===== config.mk =====
export PLATFORM = ihp-sg13g2
export DESIGN_NAME = timer_ctrl
export DESIGN_NICKNAME = d
export VERILOG_FILES = /design/src/rtl/timer_pkg.sv /design/src/rtl/btn_debounce.sv /design/src/rtl/timer_ctrl.sv
export SDC_FILE = /design/constraint.sdc
export NUM_CORES = 1
export LEC_CHECK = 0
export BUFFER_PORTS_ARGS = -buffer_cell sg13g2_buf_2
export CAP_MARGIN = 20
export CORE_ASPECT_RATIO = 1.75
export CORE_MARGIN = 20
export CORE_UTILIZATION = 54
export CTS_CLUSTER_DIAMETER = 150
export DETAILED_ROUTE_END_ITERATION = 7
export PLACE_DENSITY_LB_ADDON = 0.25
export SLEW_MARGIN = 20
export SYNTH_ARGS = -nofsm -noshare
export SYNTH_HDL_FRONTEND = slang
export SYNTH_SLANG_ARGS = --single-unit

===== constraint.sdc =====
create_clock -name clk_100MHz -period 2.28 [get_ports clk_100MHz]
set_clock_uncertainty 0.05 [all_clocks]
set_input_delay 0.114 -clock clk_100MHz [delete_from_list [all_inputs] [get_ports clk_100MHz]]
set_output_delay 0.114 -clock clk_100MHz [all_outputs]
set_load 0.01 [all_outputs]

===== src/rtl/timer_pkg.sv =====
// Shared definitions for the button sequencer: run-state encoding, default timing
// constants for 100 MHz hardware and shortened values for simulation.
package timer_pkg;

    typedef enum logic [1:0] {
        ST_IDLE = 2'd0,
        ST_RUN  = 2'd1,
        ST_DONE = 2'd2
    } state_t;

    localparam int DEF_DEBOUNCE_CYCLES = 32'd1_000_000;
    localparam int DEF_REPEAT_DELAY    = 32'd50_000_000;
    localparam int DEF_REPEAT_RATE     = 32'd10_000_000;

    localparam int SIM_DEBOUNCE_CYCLES = 32'd4;
    localparam int SIM_REPEAT_DELAY    = 32'd10;
    localparam int SIM_REPEAT_RATE     = 32'd3;

    function automatic int max_int(input int a, input int b);
        return (a > b) ? a : b;
    endfunction

endpackage


===== src/rtl/btn_debounce.sv =====
// One button input path: two-flop synchroniser, stable-count debouncer and a
// registered press pulse raised together with the debounced level.
module btn_debounce
    import timer_pkg::*;
#(
    parameter int DEBOUNCE_CYCLES = DEF_DEBOUNCE_CYCLES
) (
    input  logic clk,
    input  logic reset,
    input  logic btn_raw,
    output logic level,
    output logic press
);

    localparam int CW = $clog2(DEBOUNCE_CYCLES + 1);
    localparam logic [CW-1:0] CNT_LAST = CW'(DEBOUNCE_CYCLES - 1);

    logic          sync1_r;
    logic          sync2_r;
    logic          level_r;
    logic          press_r;
    logic [CW-1:0] cnt_r;

    // Synchronise, count consecutive disagreeing samples, flip the level and flag a rise.
    always_ff @(posedge clk) begin
        if (reset) begin
            sync1_r <= 1'b0;
            sync2_r <= 1'b0;
            level_r <= 1'b0;
            press_r <= 1'b0;
            cnt_r   <= '0;
        end else begin
            sync1_r <= btn_raw;
            sync2_r <= sync1_r;
            press_r <= 1'b0;
            if (sync2_r == level_r) begin
                cnt_r <= '0;
            end else if (cnt_r >= CNT_LAST) begin
                level_r <= sync2_r;
                press_r <= sync2_r;
                cnt_r   <= '0;
            end else begin
                cnt_r <= cnt_r + CW'(1);
            end
        end
    end

    assign level = level_r;
    assign press = press_r;

endmodule


===== src/rtl/timer_ctrl.sv =====
// Button sequencer for the countdown timer: debounced presses become one-cycle
// commands, set buttons auto-repeat while held in IDLE, and IDLE/RUN/DONE is tracked here.
module timer_ctrl
    import timer_pkg::*;
#(
    parameter int DEBOUNCE_CYCLES = DEF_DEBOUNCE_CYCLES,
    parameter int REPEAT_DELAY    = DEF_REPEAT_DELAY,
    parameter int REPEAT_RATE     = DEF_REPEAT_RATE
) (
    input  logic clk_100MHz,
    input  logic reset,
    input  logic btn_start_stop,
    input  logic btn_set_min,
    input  logic btn_set_sec,
    input  logic timer_done,
    input  logic timer_zero,
    output logic start_stop_pulse,
    output logic set_min_pulse,
    output logic set_sec_pulse,
    output logic running,
    output logic alarm_clear
);

    localparam int RW = $clog2(max_int(REPEAT_DELAY, REPEAT_RATE) + 1);
    localparam logic [RW-1:0] DELAY_LAST = RW'(REPEAT_DELAY - 1);
    localparam logic [RW-1:0] RATE_LAST  = RW'(REPEAT_RATE - 1);
    localparam logic [RW-1:0] RCNT_MAX   = {RW{1'b1}};

    logic start_level_unused_s;
    logic start_press_s;
    logic min_level_s;
    logic min_press_s;
    logic sec_level_s;
    logic sec_press_s;

    btn_debounce #(.DEBOUNCE_CYCLES(DEBOUNCE_CYCLES)) u_btn_start (
        .clk(clk_100MHz), .reset(reset), .btn_raw(btn_start_stop),
        .level(start_level_unused_s), .press(start_press_s)
    );
    btn_debounce #(.DEBOUNCE_CYCLES(DEBOUNCE_CYCLES)) u_btn_min (
        .clk(clk_100MHz), .reset(reset), .btn_raw(btn_set_min),
        .level(min_level_s), .press(min_press_s)
    );
    btn_debounce #(.DEBOUNCE_CYCLES(DEBOUNCE_CYCLES)) u_btn_sec (
        .clk(clk_100MHz), .reset(reset), .btn_raw(btn_set_sec),
        .level(sec_level_s), .press(sec_press_s)
    );

    state_t        state_r;
    logic          start_stop_r;
    logic          set_min_r;
    logic          set_sec_r;
    logic          running_r;
    logic          alarm_clear_r;
    logic [RW-1:0] min_cnt_r;
    logic [RW-1:0] sec_cnt_r;
    logic          min_fast_r;
    logic          sec_fast_r;

    logic idle_s;
    logic go_run_s;
    logic sec_owner_s;
    logic min_fire_s;
    logic sec_fire_s;

    // set_min owns auto-repeat whenever it is held; set_sec only repeats on its own.
    assign idle_s      = (state_r == ST_IDLE);
    assign go_run_s    = start_press_s & ~timer_zero;
    assign sec_owner_s = sec_level_s & ~min_level_s;
    assign min_fire_s  = idle_s & min_level_s & ~min_press_s &
                         (min_cnt_r == (min_fast_r ? RATE_LAST : DELAY_LAST));
    assign sec_fire_s  = idle_s & sec_owner_s & ~sec_press_s &
                         (sec_cnt_r == (sec_fast_r ? RATE_LAST : DELAY_LAST));

    // Run-state FSM with prioritised command pulses and hold-to-repeat counters.
    always_ff @(posedge clk_100MHz) begin
        if (reset) begin
            state_r       <= ST_IDLE;
            start_stop_r  <= 1'b0;
            set_min_r     <= 1'b0;
            set_sec_r     <= 1'b0;
            running_r     <= 1'b0;
            alarm_clear_r <= 1'b0;
            min_cnt_r     <= '0;
            sec_cnt_r     <= '0;
            min_fast_r    <= 1'b0;
            sec_fast_r    <= 1'b0;
        end else begin
            start_stop_r  <= 1'b0;
            set_min_r     <= 1'b0;
            set_sec_r     <= 1'b0;
            alarm_clear_r <= 1'b0;
            min_cnt_r     <= '0;
            sec_cnt_r     <= '0;
            min_fast_r    <= 1'b0;
            sec_fast_r    <= 1'b0;
            case (state_r)
                ST_IDLE: begin
                    running_r <= 1'b0;
                    // A fresh press or a fire restarts the count; release or leaving IDLE clears it.
                    if (!go_run_s) begin
                        if (min_fire_s) begin
                            min_fast_r <= 1'b1;
                        end else if (min_level_s && !min_press_s) begin
                            min_fast_r <= min_fast_r;
                            min_cnt_r  <= (min_cnt_r == RCNT_MAX) ? min_cnt_r : min_cnt_r + RW'(1);
                        end
                        if (sec_fire_s) begin
                            sec_fast_r <= 1'b1;
                        end else if (sec_owner_s && !sec_press_s) begin
                            sec_fast_r <= sec_fast_r;
                            sec_cnt_r  <= (sec_cnt_r == RCNT_MAX) ? sec_cnt_r : sec_cnt_r + RW'(1);
                        end
                    end
                    if (start_press_s) begin
                        if (go_run_s) begin
                            start_stop_r <= 1'b1;
                            running_r    <= 1'b1;
                            state_r      <= ST_RUN;
                        end else begin
                            state_r <= ST_IDLE;
                        end
                    end else if (min_press_s || min_fire_s) begin
                        set_min_r <= 1'b1;
                    end else if (sec_press_s || sec_fire_s) begin
                        set_sec_r <= 1'b1;
                    end else begin
                        state_r <= ST_IDLE;
                    end
                end
                ST_RUN: begin
                    if (timer_done) begin
                        running_r <= 1'b0;
                        state_r   <= ST_DONE;
                    end else if (start_press_s) begin
                        start_stop_r <= 1'b1;
                        running_r    <= 1'b0;
                        state_r      <= ST_IDLE;
                    end else begin
                        running_r <= 1'b1;
                    end
                end
                ST_DONE: begin
                    running_r <= 1'b0;
                    if (start_press_s || min_press_s || sec_press_s) begin
                        alarm_clear_r <= 1'b1;
                        state_r       <= ST_IDLE;
                    end else if (!timer_done) begin
                        state_r <= ST_IDLE;
                    end else begin
                        state_r <= ST_DONE;
                    end
                end
                default: begin
                    running_r <= 1'b0;
                    state_r   <= ST_IDLE;
                end
            endcase
        end
    end

    assign start_stop_pulse = start_stop_r;
    assign set_min_pulse    = set_min_r;
    assign set_sec_pulse    = set_sec_r;
    assign running          = running_r;
    assign alarm_clear      = alarm_clear_r;

endmodule


==> results by group, run 1 <==
GRT
  – GRT Util Overall: 0.0726
  – Initial antenna violation count: 0
  – Vias in the first global route: 5,152
  – Congestion Overflow GR: 0
  – Wire length of the first global-routing pass: 32,100 um
  – Pin count of the biggest net entering global routing: 17

Floorplanning
  – Die Footprint: 38,100 sq um
  – Chip height: 244 um
  – Die width: 156 um
  – Initial Utilization: 0.550
  – Tap cells: 0
  – Core footprint: 23,300 sq um
  – FP Rows: 53
  – I/O Pins: 12

Synth
  – Cells after Synth: 741
  – Top cells by area, synth: dfrbpq_1 (51%), xnor2_1 (5.6%), nor2_1 (5.4%)
  – Top cell type by total area after synthesis: dfrbpq_1
  – Synth top cells by count: dfrbpq_1 (133), nor2_1 (95), xnor2_1 (49)
  – Synth Cell Area: 12,800 sq um
  – Simple-gate area share of the yosys netlist: 0.273
  – Top FF cell, synth: dfrbpq_1
  – Avg Cell Area, Syn: 17.3 sq um
  – Register area share after synthesis: 0.509
  – Main combinational cell family by area after synthesis: simple AND/OR/NAND/NOR gates
  – Proportion of synthesized area in mux cells: 0.00142
  – Area share of the largest cell type after synthesis: 0.509
  – Post-synthesis compound-gate area fraction: 0.0591
  – Ys Warns: 1
  – Flops & latches, synth: 133
  – XOR/XNOR Fraction of Synth Area: 0.0931
  – Top-count cell post-synth: dfrbpq_1
  – Synth cell types: 36

STA
  – Crit path time final: 2.04 ns
  – Worst-Margin Slew: 0.586 ns
  – Setup TNS: 0 ns
  – Final WS setup: 0.242 ns
  – Fin. Hold Viols: 0
  – Crit share post-route: 0.894
  – Final setup fails: 0
  – Unrepaired setup endpoints after global routing: no
  – Peak Freq: 491 MHz
  – WHS: 0.209 ns
  – Max-fanout violation count: 1
  – Relative slew margins: 0.766
  – Final Slew Violations: 0

Clock network
  – CTS Buffer Depth: 3
  – CTS Root Cell: buf_8
  – H-tree Lvls: 5
  – Worst skew pair latency: 0.37 ns
  – Clock buffer count from CTS: 49
  – # resized after CTS: 0
  – Reg clk slew, reported paths: 0.02 ns
  – Hold-fix buffers at CTS: 6
  – CTS tree: built
  – Setup bufs post-CTS: 0
  – Clk sink count: 133

Drt
  – Via Count: 5,470
  – DRC violations left: 0
  – Metal2 wire length: 12,000 um
  – DR WL Metal3: 6130 um
  – Total wire length: 19,400 um
  – WL/cell: 21.1 um
  – WL Metal4: 1270 um
  – Initial DRC count: 378
  – Antenna viol nets, final: 0
  – Drt first pass iters: 4
  – Via density: 5.95

Worst setup path
  – Crit Path Category: reg -> reg
  – CP required: 2.47 ns
  – CP Max Fanout: 8
  – Worst setup EP type: register
  – Crit path arrival time: 2.23 ns
  – Startpoint Class: register

Final layout
  – FILL cells: 1,110
  – Final Util: 0.646
  – Fraction of layout cells with a size suffix above 1: 0.0946
  – Final Non-Filler Cells: 920
  – Ant. Diodes: 0
  – Area grow syn2layout: 17.5%
  – Final instance area: 15,000 sq um
  – Number of nets in the layout: 924

Power and ir drop
  – Internal power: 5.31 mW
  – P per Cell Area: 416 nW/um^2
  – Clock power frac: 0.468
  – Peak VDD IR: 8.38 mV
  – Logic pwr share: 0.018
  – Flop pwr share: 0.514
  – Leak pwr: 603 nW
  – Final Power: 6.25 mW
  – Sw frac: 0.150
  – P_sw: 939 uW

Outcome
  – Status: finished with violations
  – Failing checks: max-fanout violations

Flow run
  – Max-cap violation count: 0

Placed design
  – Number of cells after detailed placement: 860
  – DP HPWL: 14,500 um
  – Port Buffers: 11
  – DP Worst Slack: 0.307 ns
  – Placed cell areas: 13,400 sq um
  – GPL Wtd Cong: 0.469

Min path
  – Hold Crit Class: reg -> reg
[cell families (layout without fill, tap and decap cells)]
| kind of cell | count (synthesis) | count (layout) |
|---|---|---|
| buf+inv | 83 | 130 |
| other cells | 1 | 133 |
| mux | 1 | 1 |
| xor+xnor | 82 | 82 |
| flops | 133 | 133 |
| compound gates | 74 | 74 |
| simple gates | 367 | 367 |
[path summary, 6_finish.rpt]
| check | endpoint | from | cells past startpoint | slack [ns] |
|---|---|---|---|---|
| hold / removal | u_btn_start.sync2_r$_SDFF_PP0_ | u_btn_start.sync1_r$_SDFF_PP0_ | 1 | 0.21 |
| setup / recovery | min_cnt_r[1]$_SDFFE_PP0N_ | min_cnt_r[3]$_SDFFE_PP0N_ | 7 | 0.24 |
| setup reg to reg | min_cnt_r[1]$_SDFFE_PP0N_ | min_cnt_r[3]$_SDFFE_PP0N_ | 7 | 0.24 |
| hold reg to reg | u_btn_start.sync2_r$_SDFF_PP0_ | u_btn_start.sync1_r$_SDFF_PP0_ | 1 | 0.21 |
[cell usage in the layout (no fill, tap or decap)]
master	instances
dfrbpq_1	133
tiehi	133
nor2_1	95
xnor2_1	49
nand4_1	40
inv_1	39
a21oi_1	37
nand2_1	36
nand3_1	35
xor2_1	33
buf_8	33
nor3_1	30
buf_1	24
nor4_1	20
and4_1	18
o21ai_1	18
and2_1	17
buf_16	16
nor2b_1	13
and3_1	12
or3_1	12
buf_2	12
or2_1	10
nor2_2	10
a21oi_2	10
nand2b_1	6
dlygate4sd3_1	6
nand3b_1	4
a21o_1	4
a22oi_1	3
nor4_2	3
or4_1	3
a221oi_1	2
nor2b_2	2
or4_2	1
mux2_1	1
[worst max-delay path: stages, from the launching register on]
cell	delay, ns
dfrbpq_1	0.24
nand4_1	0.38
nor2_2	0.25
nand4_1	0.22
o21ai_1	0.27
buf_1	0.24
buf_2	0.21
nor2_2	0.06
[registers in the layout (all words and copies together), names as in the netlist, 2 cells and up]
name / count
u_btn_sec.cnt_r: 20
state_r: 2
u_btn_min.cnt_r: 20
min_cnt_r: 26
u_btn_start.cnt_r: 20
sec_cnt_r: 26
[routing by layer]
layer	vias to the layer above	global-route usage	part of all wire
Metal3	226	0.0811	0.32
Metal2	2381	0.225	0.62
Metal1	2863	-	-
Metal5	-	0	0
Metal4	0	0.00204	0.065
[layout make-up]
cell class,instances,area (sq um),share of cell area
timing repair buffer,42,381,0.0254
clock inverter,5,27.2,0.00181
tie,133,965,0.0642
inverter,34,185,0.0123
clock buffer,49,1500,0.100
sequential,133,6520,0.433
multi-input combinational,524,5450,0.363
[power by group through the flow]
stage / Sequential, mW / Combinational (mW) / Clock (mW)
after floorplan: 3.23 / 0.104 / 0
after global placement: 3.24 / 0.104 / 0
after detailed placement: 3.24 / 0.106 / 0
after CTS: 3.21 / 0.113 / 2.96
after global routing: 3.21 / 0.133 / 3.08
final: 3.21 / 0.115 / 2.92
Power figures use the tool's default switching activity.
==> run 2, diff against run 1 <==
--- a/config.mk
+++ b/config.mk
@@ -7,9 +7,11 @@
 export LEC_CHECK = 0
 export BUFFER_PORTS_ARGS = -buffer_cell sg13g2_buf_2
 export CAP_MARGIN = 20
+export CELL_PAD_IN_SITES_DETAIL_PLACEMENT = 1
+export CELL_PAD_IN_SITES_GLOBAL_PLACEMENT = 2
 export CORE_ASPECT_RATIO = 1.75
 export CORE_MARGIN = 20
-export CORE_UTILIZATION = 54
+export CORE_UTILIZATION = 45
 export CTS_CLUSTER_DIAMETER = 150
 export DETAILED_ROUTE_END_ITERATION = 7
 export PLACE_DENSITY_LB_ADDON = 0.25
==> run 2 against run 1 <==
Sequential share of layout area fell by 0.15 points. Largest cell class unchanged. Critical path depth did not move. Highest routed layer unchanged. The flow still finishes with violations (max-fanout violations). Worst setup slack gained 0.14 ns. Die area grew 16%. Clock power hardly changed.
==> results by group, run 2 (synthesized netlist as in run 1, its figures left out) <==
Placed design
  – Port Buffers: 11 (unchanged)
  – Placed cell areas: 13,400 sq um (+0.15%)
  – GPL Wtd Cong: 0.473 (+0.92%)
  – DP HPWL: 15,700 um (+8.5%)

Worst setup path
  – Worst reg2reg startpoint: min_cnt_r[4]$_SDFFE_PP0N_
  – CP required: 2.47 ns (about the same)
  – Startpoint Class: register
  – Largest stage delay, worst path: 0.30 ns (-0.08 ns)
  – CP Max Fanout: 8 (unchanged)
  – Slowest CP cell: nand4_1
  – Reg-to-reg setup timing slack: 0.38 ns (+0.14 ns)
  – Crit path arrival time: 2.08 ns (-0.15 ns)
  – Buf/Inv on CP: 2 (unchanged)
  – Worst path cell trace: nand4_1, nor2_2, nand4_1, o21ai_1, buf_1, buf_1, nor3_1
  – Crit-path leading delay family: simple AND/OR/NAND/NOR gates
  – Crit Reg-Reg Endpoint: min_cnt_r[24]$_SDFFE_PP0N_
  – Worst setup EP type: register
  – Worst r2r path cells: 7 (unchanged)
  – Crit Path Category: reg -> reg

GRT
  – Wire length of the first global-routing pass: 34,800 um (+8.4%)
  – Congestion Overflow GR: 0 (unchanged)
  – GRT Util Overall: 0.0673 (-0.00534)
  – Vias in the first global route: 5,529 (+7.3%)
  – Initial antenna violation count: 0 (unchanged)
  – Pin count of the biggest net entering global routing: 17 (unchanged)

Flow run
  – Max-cap violation count: 0 (unchanged)

Clock network
  – Hold-fix buffers at CTS: 8 (+2)
  – Clock buffer count from CTS: 49 (unchanged)
  – CTS Root Cell: buf_8
  – # resized after CTS: 0 (unchanged)
  – CTS tree: built
  – H-tree Lvls: 5 (unchanged)
  – Worst skew pair latency: 0.37 ns (about the same)
  – Reg clk slew, reported paths: 0.02 ns (about the same)
  – CTS Buffer Depth: 3 (unchanged)
  – Clk sink count: 133 (unchanged)
  – Setup bufs post-CTS: 0 (unchanged)

Floorplanning
  – Chip height: 263 um (+8.0%)
  – Core footprint: 27,900 sq um (+20%)
  – Tap cells: 0 (unchanged)
  – Initial Utilization: 0.459 (-0.0910)
  – I/O Pins: 12 (unchanged)
  – Die Footprint: 44,000 sq um (+16%)
  – FP Rows: 58 (+9.4%)
  – Die width: 167 um (+7.1%)

Power and ir drop
  – Peak VDD IR: 6.28 mV (-25%)
  – Leak pwr: 787 nW (+31%)
  – Final Power: 6.27 mW (+0.28%)
  – P per Cell Area: 416 nW/um^2 (about the same)

STA
  – Final setup fails: 0 (unchanged)
  – Crit path time final: 1.90 ns (-0.142 ns)
  – Setup TNS: 0 ns (unchanged)
  – Fin. Hold Viols: 0 (unchanged)
  – Worst-Margin Slew: 0.445 ns (-0.141 ns)
  – Crit share post-route: 0.832 (-0.0623)
  – Final Slew Violations: 0 (unchanged)
  – Unrepaired setup endpoints after global routing: no
  – Max-fanout violation count: 1 (unchanged)
  – Relative slew margins: 0.822 (+0.0563)
  – Peak Freq: 527 MHz (+7.5%)

Min path
  – Hold Path End: u_btn_start.sync2_r$_SDFF_PP0_
  – Hold Crit Class: reg -> reg
  – Hold Crit Depth: 1 (unchanged)
  – Hold path startpoint: u_btn_start.sync1_r$_SDFF_PP0_

Final layout
  – Ant. Diodes: 0 (unchanged)
  – FILL cells: 1,844 (+66%)
  – Number of nets in the layout: 929 (+0.54%)
  – Final instance area: 15,100 sq um (+0.35%)
  – Area grow syn2layout: 17.9%
  – Highest-count cells in the layout ignoring fill and taps: dfrbpq_1 (133), tiehi (133), nor2_1 (95)
  – Final Util: 0.541 (-0.105)
  – Fraction of layout cells with a size suffix above 1: 0.0930 (-0.00159)
  – Biggest regs: min_cnt_r (26), sec_cnt_r (26)

Drt
  – WL Metal4: 424 um (-67%)
  – Drt first pass iters: 4 (unchanged)
  – Initial DRC count: 265 (-30%)
  – Via Count: 5,387 (-1.5%)
  – Metal2 wire length: 13,600 um (+14%)
  – Via density: 5.82 (-2.0%)
  – Antenna viol nets, final: 0 (unchanged)
  – Total wire length: 21,200 um (+9.3%)
  – DR WL Metal3: 7150 um (+17%)
  – Highest metal used: Metal4
  – DRC violations left: 0 (unchanged)
  – WL/cell: 22.9 um (+8.7%)

Outcome
  – Failing checks: max-fanout violations
  – Status: finished with violations
## run 2: worst max path at each step
stage | cells after the start | to | from
after floorplan | 9 | min_cnt_r[2]$_SDFFE_PP0N_ | min_cnt_r[9]$_SDFFE_PP0N_
after global placement | 7 | min_cnt_r[24]$_SDFFE_PP0N_ | min_cnt_r[3]$_SDFFE_PP0N_
after detailed placement | 7 | min_cnt_r[24]$_SDFFE_PP0N_ | min_cnt_r[4]$_SDFFE_PP0N_
after CTS | 7 | min_cnt_r[24]$_SDFFE_PP0N_ | min_cnt_r[4]$_SDFFE_PP0N_
after global routing | 7 | min_cnt_r[24]$_SDFFE_PP0N_ | min_cnt_r[3]$_SDFFE_PP0N_
final | 7 | min_cnt_r[24]$_SDFFE_PP0N_ | min_cnt_r[4]$_SDFFE_PP0N_
## run 2: cell type report
| class | count | area [sq um] | share of cell area |
|---|---|---|---|
| clock buffers | 49 | 1500 | 0.0997 |
| clock inverters | 5 | 27.2 | 0.00180 |
| inverters | 34 | 185 | 0.0123 |
| multi-input cells | 524 | 5450 | 0.361 |
| flip-flops and latches | 133 | 6520 | 0.432 |
| tie cells | 133 | 965 | 0.0640 |
| repair buffers | 47 | 434 | 0.0288 |
## run 2: stage by stage
step	hold slack, ns	setup slack [ns]	std cells
after floorplan	0.154	0.999	873
after global placement	0.200	0.522	863
after detailed placement	0.201	0.446	863
after CTS	0.205	0.412	925
after global routing	0.167	0.207	925
final	0.208	0.384	925
## run 2: layer usage
layer	vias up	GRT usage
Metal5	-	0
Metal1	2879	-
Metal3	66	0.0807
Metal4	0	0
Metal2	2442	0.204
## run 2: worst reg2reg max path, stage delays in order, from the launching register on
cell and delay (ns):
dfrbpq_1 0.24, nand4_1 0.30, nor2_2 0.22, nand4_1 0.23
o21ai_1 0.18, buf_1 0.21, buf_1 0.26, nor3_1 0.09
## run 2: power breakdown
part | switching, mW | internal, mW
registers | 0.0198 | 3.20
clock network | 0.853 | 2.08
logic | 0.0822 | 0.0371
total | 0.955 | 5.31
==> run 3, diff against run 2 <==
--- a/config.mk
+++ b/config.mk
@@ -11,7 +11,7 @@
 export CELL_PAD_IN_SITES_GLOBAL_PLACEMENT = 2
 export CORE_ASPECT_RATIO = 1.75
 export CORE_MARGIN = 20
-export CORE_UTILIZATION = 45
+export CORE_UTILIZATION = 43
 export CTS_CLUSTER_DIAMETER = 150
 export DETAILED_ROUTE_END_ITERATION = 7
 export PLACE_DENSITY_LB_ADDON = 0.25
==> constraint.sdc (replaced) <==
create_clock -name clk_100MHz -period 1.8 [get_ports clk_100MHz]
set_clock_uncertainty 0.05 [all_clocks]
set_input_delay 0.09 -clock clk_100MHz [delete_from_list [all_inputs] [get_ports clk_100MHz]]
set_output_delay 0.09 -clock clk_100MHz [all_outputs]
set_load 0.01 [all_outputs]
==> run 3 against run 2 <==
The run still ends with max-fanout violations unresolved. Via count decreased by 0.26%. Combinational power grew 33%. Critical path depth is the same. Critical path type unchanged. Highest routed layer unchanged.
==> results by group, run 3 (synthesized netlist as in run 1, its figures left out) <==
Final layout
  – Final instance area: 15,100 sq um (+0.18%)
  – FILL cells: 1,949 (+5.7%)
  – Highest-count cells in the layout ignoring fill and taps: dfrbpq_1 (133), tiehi (133), nor2_1 (95)
  – Number of nets in the layout: 934 (+0.54%)
  – Area grow syn2layout: 18.1%
  – Fraction of layout cells with a size suffix above 1: 0.0978 (+0.00488)
  – Biggest regs: min_cnt_r (26), sec_cnt_r (26)
  – Ant. Diodes: 0 (unchanged)

Min path
  – Hold path startpoint: btn_start_stop
  – Hold Crit Class: in -> reg

Clock network
  – CTS tree: built
  – CTS Root Cell: buf_8
  – Clk sink count: 133 (unchanged)
  – Clock buffer count from CTS: 49 (unchanged)
  – # resized after CTS: 0 (unchanged)
  – Hold-fix buffers at CTS: 6 (-2)
  – H-tree Lvls: 5 (unchanged)
  – Reg clk slew, reported paths: 0.02 ns (about the same)
  – CTS Buffer Depth: 3 (unchanged)
  – Worst skew pair latency: 0.37 ns (about the same)
  – Setup bufs post-CTS: 0 (unchanged)

Placed design
  – DP HPWL: 16,000 um (+1.8%)
  – Placed cell areas: 13,500 sq um (+0.45%)
  – Port Buffers: 11 (unchanged)
  – GPL Wtd Cong: 0.462 (-2.4%)

GRT
  – GRT Util Overall: 0.0659 (-0.00132)
  – Congestion Overflow GR: 0 (unchanged)
  – Pin count of the biggest net entering global routing: 17 (unchanged)
  – Wire length of the first global-routing pass: 35,000 um (+0.60%)
  – Initial antenna violation count: 0 (unchanged)
  – Vias in the first global route: 5,509 (-0.36%)

Floorplanning
  – Die width: 170 um (+1.7%)
  – FP Rows: 59 (+1.7%)
  – Initial Utilization: 0.441 (-0.0178)
  – I/O Pins: 12 (unchanged)
  – Chip height: 268 um (+1.9%)
  – Die Footprint: 45,700 sq um (+3.7%)
  – Tap cells: 0 (unchanged)
  – Core footprint: 29,000 sq um (+4.0%)

Drt
  – DRC violations left: 0 (unchanged)
  – Total wire length: 21,400 um (+1.1%)
  – WL/cell: 23.0 um (+0.59%)
  – Drt first pass iters: 5 (+1)
  – Via Count: 5,373 (-0.26%)
  – Antenna viol nets, final: 0 (unchanged)
  – Initial DRC count: 246 (-7.2%)
  – Via density: 5.78 (-0.80%)

STA
  – Setup TNS: 0 ns (unchanged)
  – Relative slew margins: 0.858 (+0.0357)
  – Fin. Hold Viols: 0 (unchanged)
  – Max-fanout violation count: 1 (unchanged)
  – Final Slew Violations: 0 (unchanged)
  – Crit share post-route: 0.905 (+0.0736)
  – Final setup fails: 0 (unchanged)
  – Peak Freq: 614 MHz (+16%)
  – Unrepaired setup endpoints after global routing: no
  – Crit path time final: 1.63 ns (-0.267 ns)
  – Worst-Margin Slew: 0.356 ns (-0.0894 ns)

Power and ir drop
  – Final Power: 7.96 mW (+27%)
  – Leak pwr: 851 nW (+8.1%)
  – Peak VDD IR: 7.86 mV (+25%)
  – P per Cell Area: 527 nW/um^2 (+27%)

Worst setup path
  – CP Max Fanout: 8 (unchanged)
  – CP required: 1.99 ns (-0.48 ns)
  – Largest stage delay, worst path: 0.26 ns (-0.04 ns)
  – Worst path cell trace: and4_1, nand4_1, or4_1, o21ai_1, buf_2, buf_1, nor3_1
  – Critical path startpoint: sec_cnt_r[1]$_SDFFE_PP0N_
  – Worst setup EP type: register
  – Crit-path leading delay family: simple AND/OR/NAND/NOR gates
  – Startpoint Class: register
  – Slowest CP cell: or4_1
  – Crit Path Category: reg -> reg
  – Worst reg2reg startpoint: sec_cnt_r[1]$_SDFFE_PP0N_
  – Buf/Inv on CP: 2 (unchanged)
  – Crit path arrival time: 1.82 ns (-0.26 ns)

Outcome
  – Status: finished with violations
  – Failing checks: max-fanout violations

Flow run
  – Max-cap violation count: 0 (unchanged)
==> run 3: changes by cell type in the layout (fill, tap and decap cells not counted) <==
cell,delta
dlygate4sd3_1,-2
buf_2,+5
buf_1,+2
==> run 3: metal layers <==
layer   wire length, um  track usage
Metal3             7180       0.0780
Metal2            13900        0.198
Metal4              384     0.000980
Metal5                0            0
==> run 3: layout make-up <==
type                       count  area [sq um]  area share
tie                          133           965      0.0639
sequential                   133          6520       0.431
timing repair buffer          52           461      0.0305
multi-input combinational    524          5450       0.361
clock inverter                 5          27.2     0.00180
inverter                      34           185      0.0122
clock buffer                  49          1500      0.0995
==> run 3: tightest hold or removal path: stages <==
cell	delay (ns)
dlygate4sd3_1	0.36
buf_2	0.07
nor2b_1	0.06
==> run 3: where the power goes <==
part / switching, mW / internal [mW] / total (mW)
logic: 0.107 / 0.0503 / 0.158
registers: 0.0253 / 4.05 / 4.07
clock network: 1.09 / 2.64 / 3.73
total: 1.22 / 6.74 / 7.96
==> run 3: final timing paths <==
kind,to,slack [ns],depth (start not counted)
hold reg to reg,u_btn_sec.sync2_r$_SDFF_PP0_,0.21,1
setup reg to reg,sec_cnt_r[24]$_SDFFE_PP0N_,0.17,7
setup / recovery,sec_cnt_r[24]$_SDFFE_PP0N_,0.17,7
hold / removal,u_btn_start.sync1_r$_SDFF_PP0_,0.20,3
==> run 3: metrics by stage <==
stage	utilization	hold WS [ns]	std cells	setup WS, ns
6_report	0.521	0.196	930	0.171
5_1_grt	0.521	0.159	930	0.0293
2_1_floorplan	-	0.130	873	0.519
3_5_place_dp	0.465	0.197	870	0.191
4_1_cts	0.521	0.177	930	0.178
3_3_place_gp	0.465	0.197	870	0.238
